## src/rtl/enc_pkg.sv

```systemverilog
// enc_pkg: shared types and helpers for the one-hot event encoder.
package enc_pkg;
    typedef enum logic {IDLE, SEND} state_t;

    function automatic logic [31:0] onehot(input logic [4:0] idx, input int n);
        logic [31:0] mask;
        mask = (n >= 32) ? '1 : ((32'd1 << n) - 32'd1);
        return (32'd1 << idx) & mask;
    endfunction
endpackage

```

## src/rtl/prio_enc.sv

```systemverilog
// prio_enc: combinational priority encoder, lowest or highest set bit wins.
module prio_enc #(
    parameter int N         = 8,
    parameter int IDX_W     = 3,
    parameter bit LSB_FIRST = 1'b1
) (
    input  logic [N-1:0]     vec,
    output logic [IDX_W-1:0] idx,
    output logic             any
);
    // The last matching bit in scan order wins, so scan away from the preferred end.
    always_comb begin
        idx = '0;
        if (LSB_FIRST) begin
            for (int i = N - 1; i >= 0; i--) if (vec[i]) idx = IDX_W'(i);
        end else begin
            for (int i = 0; i < N; i++) if (vec[i]) idx = IDX_W'(i);
        end
    end
    assign any = |vec;
endmodule

```

## src/rtl/onehot_event_encoder.sv

```systemverilog
// onehot_event_encoder: captures event pulses into a sticky pending register and
// issues them one binary index at a time over valid/ready.
module onehot_event_encoder
    import enc_pkg::*;
#(
    parameter int N         = 8,
    parameter int IDX_W     = 3,
    parameter bit LSB_FIRST = 1'b1
) (
    input  logic             clk,
    input  logic             reset,
    input  logic             enable,
    input  logic [N-1:0]     req_in,
    output logic [IDX_W-1:0] binary_out,
    output logic             valid_out,
    input  logic             ready_in,
    output logic [N-1:0]     pending_out,
    output logic             overflow_out
);
    if (IDX_W != $clog2(N)) begin : g_bad_idx_w
        $error("IDX_W must equal $clog2(N)");
    end

    state_t           state_q, state_d;
    logic [N-1:0]     pending_q, pending_d;
    logic [IDX_W-1:0] binary_q, binary_d;
    logic             overflow_q, overflow_d;
    logic [N-1:0]     cap, clr, pending_eff, rem;
    logic [IDX_W-1:0] p_idx, r_idx;
    logic             p_any, r_any, accept;

    prio_enc #(.N(N), .IDX_W(IDX_W), .LSB_FIRST(LSB_FIRST)) u_prio_pend (
        .vec(pending_q), .idx(p_idx), .any(p_any)
    );
    prio_enc #(.N(N), .IDX_W(IDX_W), .LSB_FIRST(LSB_FIRST)) u_prio_rem (
        .vec(rem), .idx(r_idx), .any(r_any)
    );

    // Set beats clear: a re-request of the bit being accepted stays pending as a new event.
    always_comb begin
        accept      = (state_q == SEND) && ready_in;
        cap         = req_in & {N{enable}};
        rem         = pending_q & ~N'(onehot(5'(binary_q), N));
        clr         = accept ? N'(onehot(5'(binary_q), N)) : '0;
        pending_eff = pending_q & ~clr;
        pending_d   = pending_eff | cap;
        overflow_d  = |(cap & pending_eff);
        state_d     = state_q;
        binary_d    = binary_q;
        if (state_q == IDLE) begin
            if (p_any) begin
                binary_d = p_idx;
                state_d  = SEND;
            end
        end else if (accept) begin
            binary_d = r_any ? r_idx : binary_q;
            state_d  = r_any ? SEND : IDLE;
        end
    end

    always_ff @(posedge clk) begin
        if (reset) begin
            state_q    <= IDLE;
            pending_q  <= '0;
            binary_q   <= '0;
            overflow_q <= 1'b0;
        end else begin
            state_q    <= state_d;
            pending_q  <= pending_d;
            binary_q   <= binary_d;
            overflow_q <= overflow_d;
        end
    end

    assign binary_out   = binary_q;
    assign valid_out    = (state_q == SEND);
    assign pending_out  = pending_q;
    assign overflow_out = overflow_q;
endmodule

```

## config.mk

```make
export PLATFORM = asap7
export DESIGN_NAME = onehot_event_encoder
export DESIGN_NICKNAME = d
export VERILOG_FILES = /design/src/rtl/enc_pkg.sv /design/src/rtl/prio_enc.sv /design/src/rtl/onehot_event_encoder.sv
export SDC_FILE = /design/constraint.sdc
export NUM_CORES = 1
export LEC_CHECK = 0
export ABC_AREA = 1
export BUFFER_PORTS_ARGS = -buffer_cell BUFx4_ASAP7_75t_R
export CORE_UTILIZATION = 30
export CORNER = TC
export CTS_CLUSTER_SIZE = 12
export DETAILED_ROUTE_END_ITERATION = 6
export PLACE_DENSITY = 0.5
export SETUP_SLACK_MARGIN = 10.0
export SYNTH_ARGS = -nofsm -noshare
export SYNTH_HDL_FRONTEND = slang
export SYNTH_HIERARCHICAL = 1
export SYNTH_MINIMUM_KEEP_SIZE = 0
export SYNTH_SLANG_ARGS = --single-unit
```

## constraint.sdc

```tcl
# times in ps, capacitances in fF
create_clock -name clk -period 780 [get_ports clk]
set_clock_uncertainty 20 [all_clocks]
set_input_delay 39 -clock clk [delete_from_list [all_inputs] [get_ports clk]]
set_output_delay 39 -clock clk [all_outputs]
set_load 10 [all_outputs]
```

## asap7_excerpts/config.mk

```make
# Excerpt of asap7/config.mk
# The design's config.mk overrides what is set with ?=.
export DONT_USE_CELLS          = *x1p*_ASAP7* *xp*_ASAP7*
export DONT_USE_CELLS          += SDF* ICG*
export IO_PLACER_H             ?= M4
export IO_PLACER_V             ?= M5
export MIN_ROUTING_LAYER       ?= M2
export MIN_CLK_ROUTING_LAYER   ?= M4
export MAX_ROUTING_LAYER       ?= M7
```

## asap7_excerpts/tech.lef

```lef
# Excerpt of asap7/lef/asap7_tech_1x_201209.lef
LAYER M1
  TYPE ROUTING ;
  DIRECTION VERTICAL ;
  PITCH 0.036 ;
  WIDTH 0.018 ;
END M1
LAYER M2
  TYPE ROUTING ;
  DIRECTION HORIZONTAL ;
  WIDTH 0.018 ;
  PITCH 0.045 0.036 ;
END M2
LAYER M3
  TYPE ROUTING ;
  DIRECTION VERTICAL ;
  PITCH 0.036 ;
  WIDTH 0.018 ;
END M3
LAYER M4
  TYPE ROUTING ;
  DIRECTION HORIZONTAL ;
  PITCH 0.048 ;
  WIDTH 0.024 ;
END M4
LAYER M5
  TYPE ROUTING ;
  DIRECTION VERTICAL ;
  PITCH 0.048 ;
  WIDTH 0.024 ;
END M5
LAYER M6
  TYPE ROUTING ;
  DIRECTION HORIZONTAL ;
  PITCH 0.064 ;
  WIDTH 0.032 ;
END M6
LAYER M7
  TYPE ROUTING ;
  DIRECTION VERTICAL ;
  PITCH 0.064 ;
  WIDTH 0.032 ;
  TYPE ROUTING ;
  DIRECTION VERTICAL ;
END M7
# Excerpt of asap7/lef/asap7sc7p5t_28_R_1x_220121a.lef
SITE asap7sc7p5t
  CLASS CORE ;
  SIZE 0.054 BY 0.270 ;
END asap7sc7p5t
```

## asap7_excerpts/setRC.tcl

```tcl
# Excerpt of asap7/setRC.tcl
# kohm/um and fF/um, for estimates until the routed wires are extracted.
set_layer_rc -layer M2 -resistance 4.62311E-02 -capacitance 1.84542E-01
set_layer_rc -layer M3 -resistance 3.63251E-02 -capacitance 1.53955E-01
set_layer_rc -layer M4 -resistance 2.03083E-02 -capacitance 1.89434E-01
set_layer_rc -layer M5 -resistance 1.93005E-02 -capacitance 1.71593E-01
set_layer_rc -layer M6 -resistance 1.18619E-02 -capacitance 1.76146E-01
set_layer_rc -layer M7 -resistance 1.25311E-02 -capacitance 1.47030E-01
set_wire_rc -signal -resistance 3.23151E-02 -capacitance 1.73323E-01
set_wire_rc -clock -resistance 5.13971E-02 -capacitance 1.44549E-01
```

## asap7_excerpts/cells.lib

```liberty
/* An excerpt, not the whole library; the values are those that the flow read. It holds, for a
   selection of cell families, the type with the most total area after synthesis. It also covers
   part of the worst setup path after synthesis. Delay tables are given for some arcs of that path.
   Of an arc's conditions, only those that set its delay on the path are kept. The other tables are
   samples, cut to their first index points. Units and nominal conditions, the same in each file,
   are given once. Everything else is left out. */
/* asap7/lib/NLDM/asap7sc7p5t_AO_RVT_TT_nldm_211120.lib.gz */
library (asap7sc7p5t_AO_RVT_TT_nldm_211120) {
  delay_model : table_lookup;
  capacitive_load_unit (1,ff);
  leakage_power_unit : "1pW";
  time_unit : "1ps";
  voltage_unit : "1V";
  nom_temperature : 25;
  nom_voltage : 0.7;
  operating_conditions (PVT_0P7V_25C) {
    process : 1;
    temperature : 25;
    voltage : 0.7;
  }
  lu_table_template (delay_template_7x7_x1) {
    variable_1 : input_net_transition;
    variable_2 : total_output_net_capacitance;
  }
  power_lut_template (power_template_7x7_x1) {
    variable_1 : input_transition_time;
    variable_2 : total_output_net_capacitance;
  }
  cell (AOI21x1_ASAP7_75t_R) {
    area : 0.11664;
    leakage_power () {
      value : 126.959;
    }
    pin (Y) {
      direction : output;
      function : "(!A1 * !B) + (!A2 * !B)";
      max_capacitance : 23.04;
      internal_power () {
        related_pin : "B";
        when : "(!A1 * !A2)";
        rise_power (power_template_7x7_x1) {
          index_1 ("5, 10");
          index_2 ("0.36, 0.72, 1.44");
          values ( \
            "0.253657, 0.257604, 0.26242", \
            "0.247912, 0.252821, 0.257262" \
          );
        }
      }
    }
    pin (A1) {
      direction : input;
      capacitance : 1.11252;
    }
    pin (A2) {
      direction : input;
      capacitance : 0.963289;
    }
    pin (B) {
      direction : input;
      capacitance : 1.13437;
    }
  }
  cell (AOI22x1_ASAP7_75t_R) {
    area : 0.1458;
    pin (Y) {
      direction : output;
      function : "(!A1 * !B1) + (!A1 * !B2) + (!A2 * !B1) + (!A2 * !B2)";
      max_capacitance : 46.08;
      timing () {
        related_pin : "A2";
        timing_sense : negative_unate;
        timing_type : combinational;
        when : "(A1 * !B1 * B2)";
        cell_fall (delay_template_7x7_x1) {
          index_1 ("5, 10, 20, 40, 80, 160, 320");
          index_2 ("0.72, 1.44, 2.88, 5.76, 11.52, 23.04, 46.08");
          values ( \
            "8.11126, 10.2466, 14.4667, 22.8146, 39.2744, 71.9376, 137.21", \
            "9.60093, 11.8337, 16.0392, 24.4805, 40.8896, 73.5241, 138.771", \
            "12.1811, 14.8723, 19.2558, 27.586, 44.1581, 76.8461, 142.004", \
            "15.5857, 19.1653, 25.1146, 34.4286, 50.8727, 83.3395, 148.466", \
            "20.0533, 24.929, 32.8088, 45.1569, 64.3421, 96.9676, 162.115", \
            "25.8923, 32.2315, 42.7959, 59.5315, 85.2285, 124.027, 189.475", \
            "33.0142, 41.3382, 55.3937, 77.6322, 112.376, 164.248, 242.894" \
          );
        }
      }
    }
    pin (A1) {
      direction : input;
      capacitance : 1.07125;
    }
    pin (A2) {
      direction : input;
      capacitance : 1.20547;
    }
    pin (B1) {
      direction : input;
      capacitance : 0.977455;
    }
    pin (B2) {
      direction : input;
      capacitance : 1.12135;
    }
  }
}
/* asap7/lib/NLDM/asap7sc7p5t_OA_RVT_TT_nldm_211120.lib.gz */
library (asap7sc7p5t_OA_RVT_TT_nldm_211120) {
  lu_table_template (delay_template_7x7_x1) {
    variable_1 : input_net_transition;
    variable_2 : total_output_net_capacitance;
  }
  cell (OA21x2_ASAP7_75t_R) {
    area : 0.10206;
    pin (Y) {
      direction : output;
      function : "(A1 * B) + (A2 * B)";
      max_capacitance : 92.16;
      timing () {
        related_pin : "B";
        timing_sense : positive_unate;
        timing_type : combinational;
        when : "(A1 * !A2)";
        cell_rise (delay_template_7x7_x1) {
          index_1 ("5, 10, 20, 40, 80, 160, 320");
          index_2 ("1.44, 2.88, 5.76, 11.52, 23.04, 46.08, 92.16");
          values ( \
            "21.7928, 25.4705, 31.8497, 43.6419, 66.6094, 112.272, 203.448", \
            "22.9436, 26.6196, 33.0126, 44.8115, 67.7867, 113.45, 204.626", \
            "25.2324, 28.9025, 35.2839, 47.0827, 70.0692, 115.737, 206.917", \
            "29.2952, 33.0099, 39.4472, 51.2875, 74.2873, 119.955, 211.137", \
            "35.3927, 39.2085, 45.718, 57.6294, 80.7269, 126.425, 217.599", \
            "43.9124, 47.909, 54.5765, 66.5786, 89.7647, 135.739, 226.766", \
            "55.1543, 59.5648, 66.5564, 78.8002, 101.9, 147.681, 239.123" \
          );
        }
      }
    }
    pin (A1) {
      direction : input;
      capacitance : 0.554684;
    }
    pin (A2) {
      direction : input;
      capacitance : 0.584891;
    }
    pin (B) {
      direction : input;
      capacitance : 0.572654;
    }
  }
  cell (OAI21x1_ASAP7_75t_R) {
    area : 0.11664;
    leakage_power () {
      value : 140.085;
    }
    pin (Y) {
      direction : output;
      function : "(!A1 * !A2) + (!B)";
      max_capacitance : 46.08;
    }
    pin (A1) {
      direction : input;
      capacitance : 1.1124;
    }
    pin (A2) {
      direction : input;
      capacitance : 0.952497;
    }
    pin (B) {
      direction : input;
      capacitance : 1.25069;
    }
  }
}
/* asap7/lib/NLDM/asap7sc7p5t_SEQ_RVT_TT_nldm_220123.lib */
library (asap7sc7p5t_SEQ_RVT_TT_nldm_220123) {
  power_lut_template (passive_power_template_7x1) {
    variable_1 : input_transition_time;
  }
  cell (DFFHQNx1_ASAP7_75t_R) {
    area : 0.2916;
    leakage_power () {
      value : 229.737;
    }
    pin (QN) {
      direction : output;
      function : "IQN";
      max_capacitance : 46.08;
    }
    pin (CLK) {
      direction : input;
      capacitance : 0.474736;
      internal_power () {
        when : "(!D * !QN)";
        fall_power (passive_power_template_7x1) {
          index_1 ("5, 10, 20");
          values ( \
            "0.573837, 0.570405, 0.564506" \
          );
        }
      }
    }
    pin (D) {
      direction : input;
      capacitance : 0.558822;
    }
    ff (IQN,IQNN) {
      clocked_on : "CLK";
      next_state : "!D";
    }
  }
}
/* asap7/lib/NLDM/asap7sc7p5t_SIMPLE_RVT_TT_nldm_211120.lib.gz */
library (asap7sc7p5t_SIMPLE_RVT_TT_nldm_211120) {
  cell (AND2x2_ASAP7_75t_R) {
    area : 0.08748;
    leakage_power () {
      value : 149.786;
    }
    pin (Y) {
      direction : output;
      function : "(A * B)";
      max_capacitance : 92.16;
    }
    pin (A) {
      direction : input;
      capacitance : 0.483326;
    }
    pin (B) {
      direction : input;
      capacitance : 0.526322;
    }
  }
  cell (NOR2x1_ASAP7_75t_R) {
    area : 0.08748;
    leakage_power () {
      value : 82.0628;
    }
    pin (Y) {
      direction : output;
      function : "(!A * !B)";
      max_capacitance : 46.08;
    }
    pin (A) {
      direction : input;
      capacitance : 1.00136;
    }
    pin (B) {
      direction : input;
      capacitance : 1.01718;
    }
  }
}
```

Word-level counts from Yosys, hierarchy flattened
Index checks and enable logic that the tools add are counted.
{ "op_classes": {"eq_ne": 2, "shifts": 1, "mux": 25, "n_bitwise": 7, "reduce_logical": 6} }
{ "op_table": {"columns": ["cell", "count"], "rows": [
  ["$mux 3", 20],
  ["$and 8x8->8", 4],
  ["$reduce_or 8->1", 3],
  ["$not 8->8", 2],
  ["$mux 8", 1],
  ["$or 8x8->8", 1],
  ["$shl 1x3->8 const A", 1],
  ["$mux 1", 4],
  ["$ne 2x1->1 const B", 2],
  ["$reduce_and 3->1", 1],
  ["$reduce_bool 2->1", 1],
  ["$logic_and 1x1->1", 1]
]} }
{ "totals": {"reg_bits": 13, "inputBits": 12, "out_inout_bits": 13, "word_cells": 45} }

Depth between registers and ports, before layout
{ "logic_depth": {"ltp_word": 14, "mapped_depth": 10, "depth_no_buf": 10} }

By module
The synthesis kept the hierarchy.
{ "modules_own_cells": {"columns": ["module", "n_inst", "cells_each", "area_each_um2", "seq_area_each_um2"], "rows": [
  ["onehot_event_encoder", 1, 107, 12.524, 3.791],
  ["prio_enc", 2, 22, 1.968, 0.000]
]} }

Least setup slack after synthesis
Ideal clock, no wire load.
{ "synth_timing": {"path_type": "register to register", "startpoint": "reg binary_q[0] (netlist: binary_out[0])", "endpoint": "reg binary_q[0] (netlist: binary_out[0])", "setup_ps": 19.8, "arrival_ps": 280.3, "required_time_ps": 740.2, "path_slack_ps": 459.9, "stages_incl_launch_ff": 10, "n_path_buf": 0, "period_less_slack_ps": 320.1, "cell_sequence": "DFFHQNx1 -> INVx5 -> NOR2x2 -> AOI21x1 -> NOR2x1 -> AND3x4 -> NAND2x2 -> AOI22x1 -> AOI21x1 -> OA21x2"} }
{ "synth_via": {"elab_cells_between_ends": 17, "classes_between": "eq/ne (1); shift (1); mux (11); bitwise (2); reduce/logical (2)"} }
{ "synth_rtl": {"columns": ["item", "line_no", "text"], "rows": [
  ["from (decl)", "onehot_event_encoder.sv:26", "logic [IDX_W-1:0] binary_q, binary_d;"],
  ["from (signal assigned)", "onehot_event_encoder.sv:70", "binary_q <= binary_d;"],
  ["$shl 1x3->8", "enc_pkg.sv:8", "return (32'd1 << idx) & mask;"],
  ["$not 8->8", "onehot_event_encoder.sv:43", "rem = pending_q & ~N'(onehot(5'(binary_q), N));"],
  ["$and 8x8->8", "onehot_event_encoder.sv:43", null],
  ["via rem[2]", "onehot_event_encoder.sv:28", "logic [N-1:0] cap, clr, pending_eff, rem;"],
  ["$reduce_or 8->1", "prio_enc.sv:20", "assign any = |vec;"],
  ["via r_any", "onehot_event_encoder.sv:30", "logic p_any, r_any, accept;"],
  ["$ne 2x1->1 (no source line)", null, null],
  ["$reduce_and 3->1 (no source line)", null, null]
]} }
The timed path passes the listed nets, and every way through them passes these cells. The select of a mux whose other input is x is not followed.
A chain may end at the register's enable or synchronous reset.

Worst setup path in the final report
Ends and elaborated chain as after synthesis.

Cells and area after synthesis, for the excerpt's cell types
{ "synth_cells_by_type": {"columns": ["lib_cell", "count", "area_um2"], "rows": [
  ["DFFHQNx1", 13, 3.791],
  ["AOI21x1", 18, 2.100],
  ["AND2x2", 20, 1.750],
  ["OAI21x1", 12, 1.400],
  ["NOR2x1", 13, 1.137],
  ["OA21x2", 3, 0.306],
  ["AOI22x1", 1, 0.146],
  ["types not in the excerpt (14)", 71, 5.832],
  ["total", 151, 16.461]
]} }

Cell delays on the worst setup path before layout
Ideal clock, no wire load.
{ "synth_launch": {"path_type": "register to register", "launch_clock_arrival_ps": 0.0} }
{ "synth_path_arcs": {"columns": ["lib_cell", "arc", "edge_in_out", "in_slew_ps", "fanout", "load_cap_fF", "cell_delay_ps"], "rows": [
  ["DFFHQNx1", "CLK -> QN", "rise -> fall", 0.0, 5, 7.42, 75.6],
  ["INVx5", "A -> Y", "fall -> rise", 63.5, 2, 12.05, 31.3],
  ["NOR2x2", "B -> Y", "rise -> fall", 36.7, 2, 1.92, 16.2],
  ["AOI21x1", "A2 -> Y", "fall -> rise", 25.4, 4, 3.18, 25.3],
  ["NOR2x1", "B -> Y", "rise -> fall", 38.4, 2, 2.11, 22.2],
  ["AND3x4", "A -> Y", "fall -> fall", 25.7, 2, 3.04, 31.0],
  ["NAND2x2", "A -> Y", "fall -> rise", 12.4, 2, 1.75, 13.5],
  ["AOI22x1", "A2 -> Y", "rise -> fall", 15.3, 6, 5.35, 24.9],
  ["AOI21x1", "A2 -> Y", "fall -> rise", 43.4, 1, 0.57, 17.3],
  ["OA21x2", "B -> Y", "rise -> rise", 20.0, 1, 0.56, 23.0]
]} }
{ "synth_capture": {"arrival_ps": 280.3, "required_time_ps": 740.2, "path_slack_ps": 459.9} }

==> out/metrics.cfg <==
[sta]
hold_viol = 0
tns_ps = 0
layout_min_cycle_time_ps = 326
setup_violations = 0
slew-limit-headroom_pct = 65.0
final_max_slew_viol_count = 0
fin_crit_sh_pct = 41.8
tightest_slew_ps = 112
rsz0062_at_grt = no
fmax_ghz = 3.07

[synthesis]
yosysWarnings = 34
ys_seq_elements = 13
syn_area_per_cell_um2 = 0.109
syn_nets = 163
syn_inst = 151
syn_area_um2 = 16.5
synthDistinctLibCells = 21
synth_seq_area_share_pct = 23.0

[detailed_routing]
top_layer_used = M5
drt_iter0_drc = 20
via_per_inst = 5.17
m2_length_um = 141
wl_per_cell_um = 1.38
postRouteAntennaNets = 0
routed_wl_um = 319
wl_m4_um = 18
route.m3.wl_um = 147
first_pass_iters = 2
drc = 0
vias = 1194

[setup_path]
critPathRequiredTime_ps = 794
arrival_ps = 340
r2r_end = binary_out[0]
rr_worst_depth = 8
cp_max_fo = 6
end_kind = flop
critPathKind = reg2reg
reg2reg_slack_ps = 454
reg2reg_from = binary_out[0]
critPathLaunchType = flop

[clocking]
ctsHoldBuffers = 1
cts_max_path_buffers = 2
postCtsResizedCells = 0
cts_tree = done
clkSinkCount = 13
cts-htree-levels = 1
cts-buffers-inserted = 3
clock-root-buffer = BUFx2
clkLatencyLatePin_ps = 42
path_clk_slew_ps = 26
postCtsSetupBuffers = 0

[pwr]
finalPower_mw = 0.0896
pwr-share-clk_pct = 13.5
switching_power_mw = 0.0417
power_frac_comb_pct = 55.2
internal_power_mw = 0.0479
leakagePower_nw = 16.3
swShare_pct = 46.6
irDropWorstVdd_mv = 0.744
power_density_nw_per_um2 = 4370
power_frac_seq_pct = 31.3

[global_route]
grt_pass1_wl_um = 540
overflow = 0
grt_pass1_vias = 1222
grt_usage_pct = 4.85
grt_start_max_net_pins = 12

[finish]
drive_above_1_share_pct = 41.8
stdcell_count = 231
area_growth_pct = 24.6
layout_common_cells = BUFx4 (24), INVx1 (23), AND2x2 (20)
fin_nets = 190
n_antenna_cell = 0
final_common_cell = BUFx4
n_fill_cell = 303

[hold_path]
worstHoldPathType = in2reg
hold_end = overflow_out
holdCritStartpoint = reset
min_path_cells = 3

[floorplan]
core_um2 = 53.5
die_width_um = 9.41
num_rows = 27
ios = 25
die_h_um = 9.41
start_util_pct = 30.7
die-area_um2 = 88.5

[placement]
dpl.hpwl_um = 280
globalplace.congestion = 0.491
dp.cells = 226
port_buffers = 24

[run_status]
status = completed

[flow_run]
drv_cap = 0

registers in the layout, summed over array words and instances, names as in the netlist:
signal and flops:
pending_out 8, binary_out 3, overflow_out 1, valid_out 1
area by class of cell:
class / count / area [um2] / share of cell area (%)
tap: 54 / 1.57 / 7.68
multi-input combinational: 101 / 10.5 / 51.2
sequential: 13 / 3.79 / 18.5
clock buffer: 4 / 0.292 / 1.42
timing repair buffer: 25 / 2.52 / 12.3
inverter: 34 / 1.82 / 8.88
routing by layer:
metal	track usage, %	vias to the layer above
M1	-	521
M2	10.7	616
M3	9.61	44
M4	1.26	13
M5	1.90	0
M6	0	0
M7	0	-
per-stage QoR:
stage          setup WS, ps  instance area [um2]  hold slack, ps  util [%]
6_report                454                 20.5            6.83      38.3
3_3_place_gp            452                 20.1            40.9      37.6
4_1_cts                 453                 20.5            6.97      38.3
3_5_place_dp            449                 20.1            40.9      37.6
5_1_grt                 446                 20.5            6.85      38.3
2_1_floorplan           460                 16.5            13.7         -
power groups by stage:
stage	sequential [mW]	clock (mW)	combinational, mW
finish	0.0281	0.0121	0.0494
global route	0.0284	0.0127	0.0517
CTS	0.0281	0.0120	0.0498
detailed placement	0.0289	0	0.0496
global placement	0.0290	0	0.0495
floorplan	0.0272	0	0.0429
logic make-up after synthesis:
| family | Yosys count | share of synthesized area [%] |
|---|---|---|
| flops | 13 | 23.0 |
| compound gates | 39 | 26.7 |
| buf+inv | 37 | 13.1 |
| simple gates | 62 | 37.2 |
synthesized netlist by cell type:
| library cell | count | area (um2) |
|---|---|---|
| OR3x1 | 8 | 0.700 |
| AND4x2 | 2 | 0.233 |
| INVx1 | 23 | 1.01 |
| OA21x2 | 3 | 0.306 |
| INVx2 | 8 | 0.467 |
| BUFx3 | 1 | 0.0875 |
| OAI21x1 | 12 | 1.40 |
| AOI22x1 | 1 | 0.146 |
| BUFx2 | 1 | 0.0729 |
| NAND2x2 | 2 | 0.292 |
| NOR2x1 | 13 | 1.14 |
| INVx8 | 1 | 0.146 |
| BUFx8 | 1 | 0.175 |
| DFFHQNx1 | 13 | 3.79 |
| NAND2x1 | 10 | 0.875 |
| NOR2x2 | 5 | 0.729 |
| AND3x4 | 2 | 0.408 |
| INVx5 | 2 | 0.204 |
| AND2x2 | 20 | 1.75 |
| AO21x1 | 5 | 0.437 |
| AOI21x1 | 18 | 2.10 |
critical path, stage by stage (launching register included):
cell and delay, ps:
DFFHQNx1 88, NOR2x1 34, AOI21x1 29, NOR2x1 28, AND3x4 33, NAND2x2 14, AOI22x1 26, AOI21x1 19
OA21x2 24
how the worst max path moves through the flow:
stage                              from            end  cells after the start
after floorplan           binary_out[0]  binary_out[0]                      9
after global routing      binary_out[2]  binary_out[2]                      8
after detailed placement  binary_out[0]  binary_out[0]                      8
after global placement    binary_out[0]  binary_out[0]                      8
final                     binary_out[0]  binary_out[0]                      8
after CTS                 binary_out[0]  binary_out[0]                      8
Note: power is estimated with default switching activity, not from simulation.
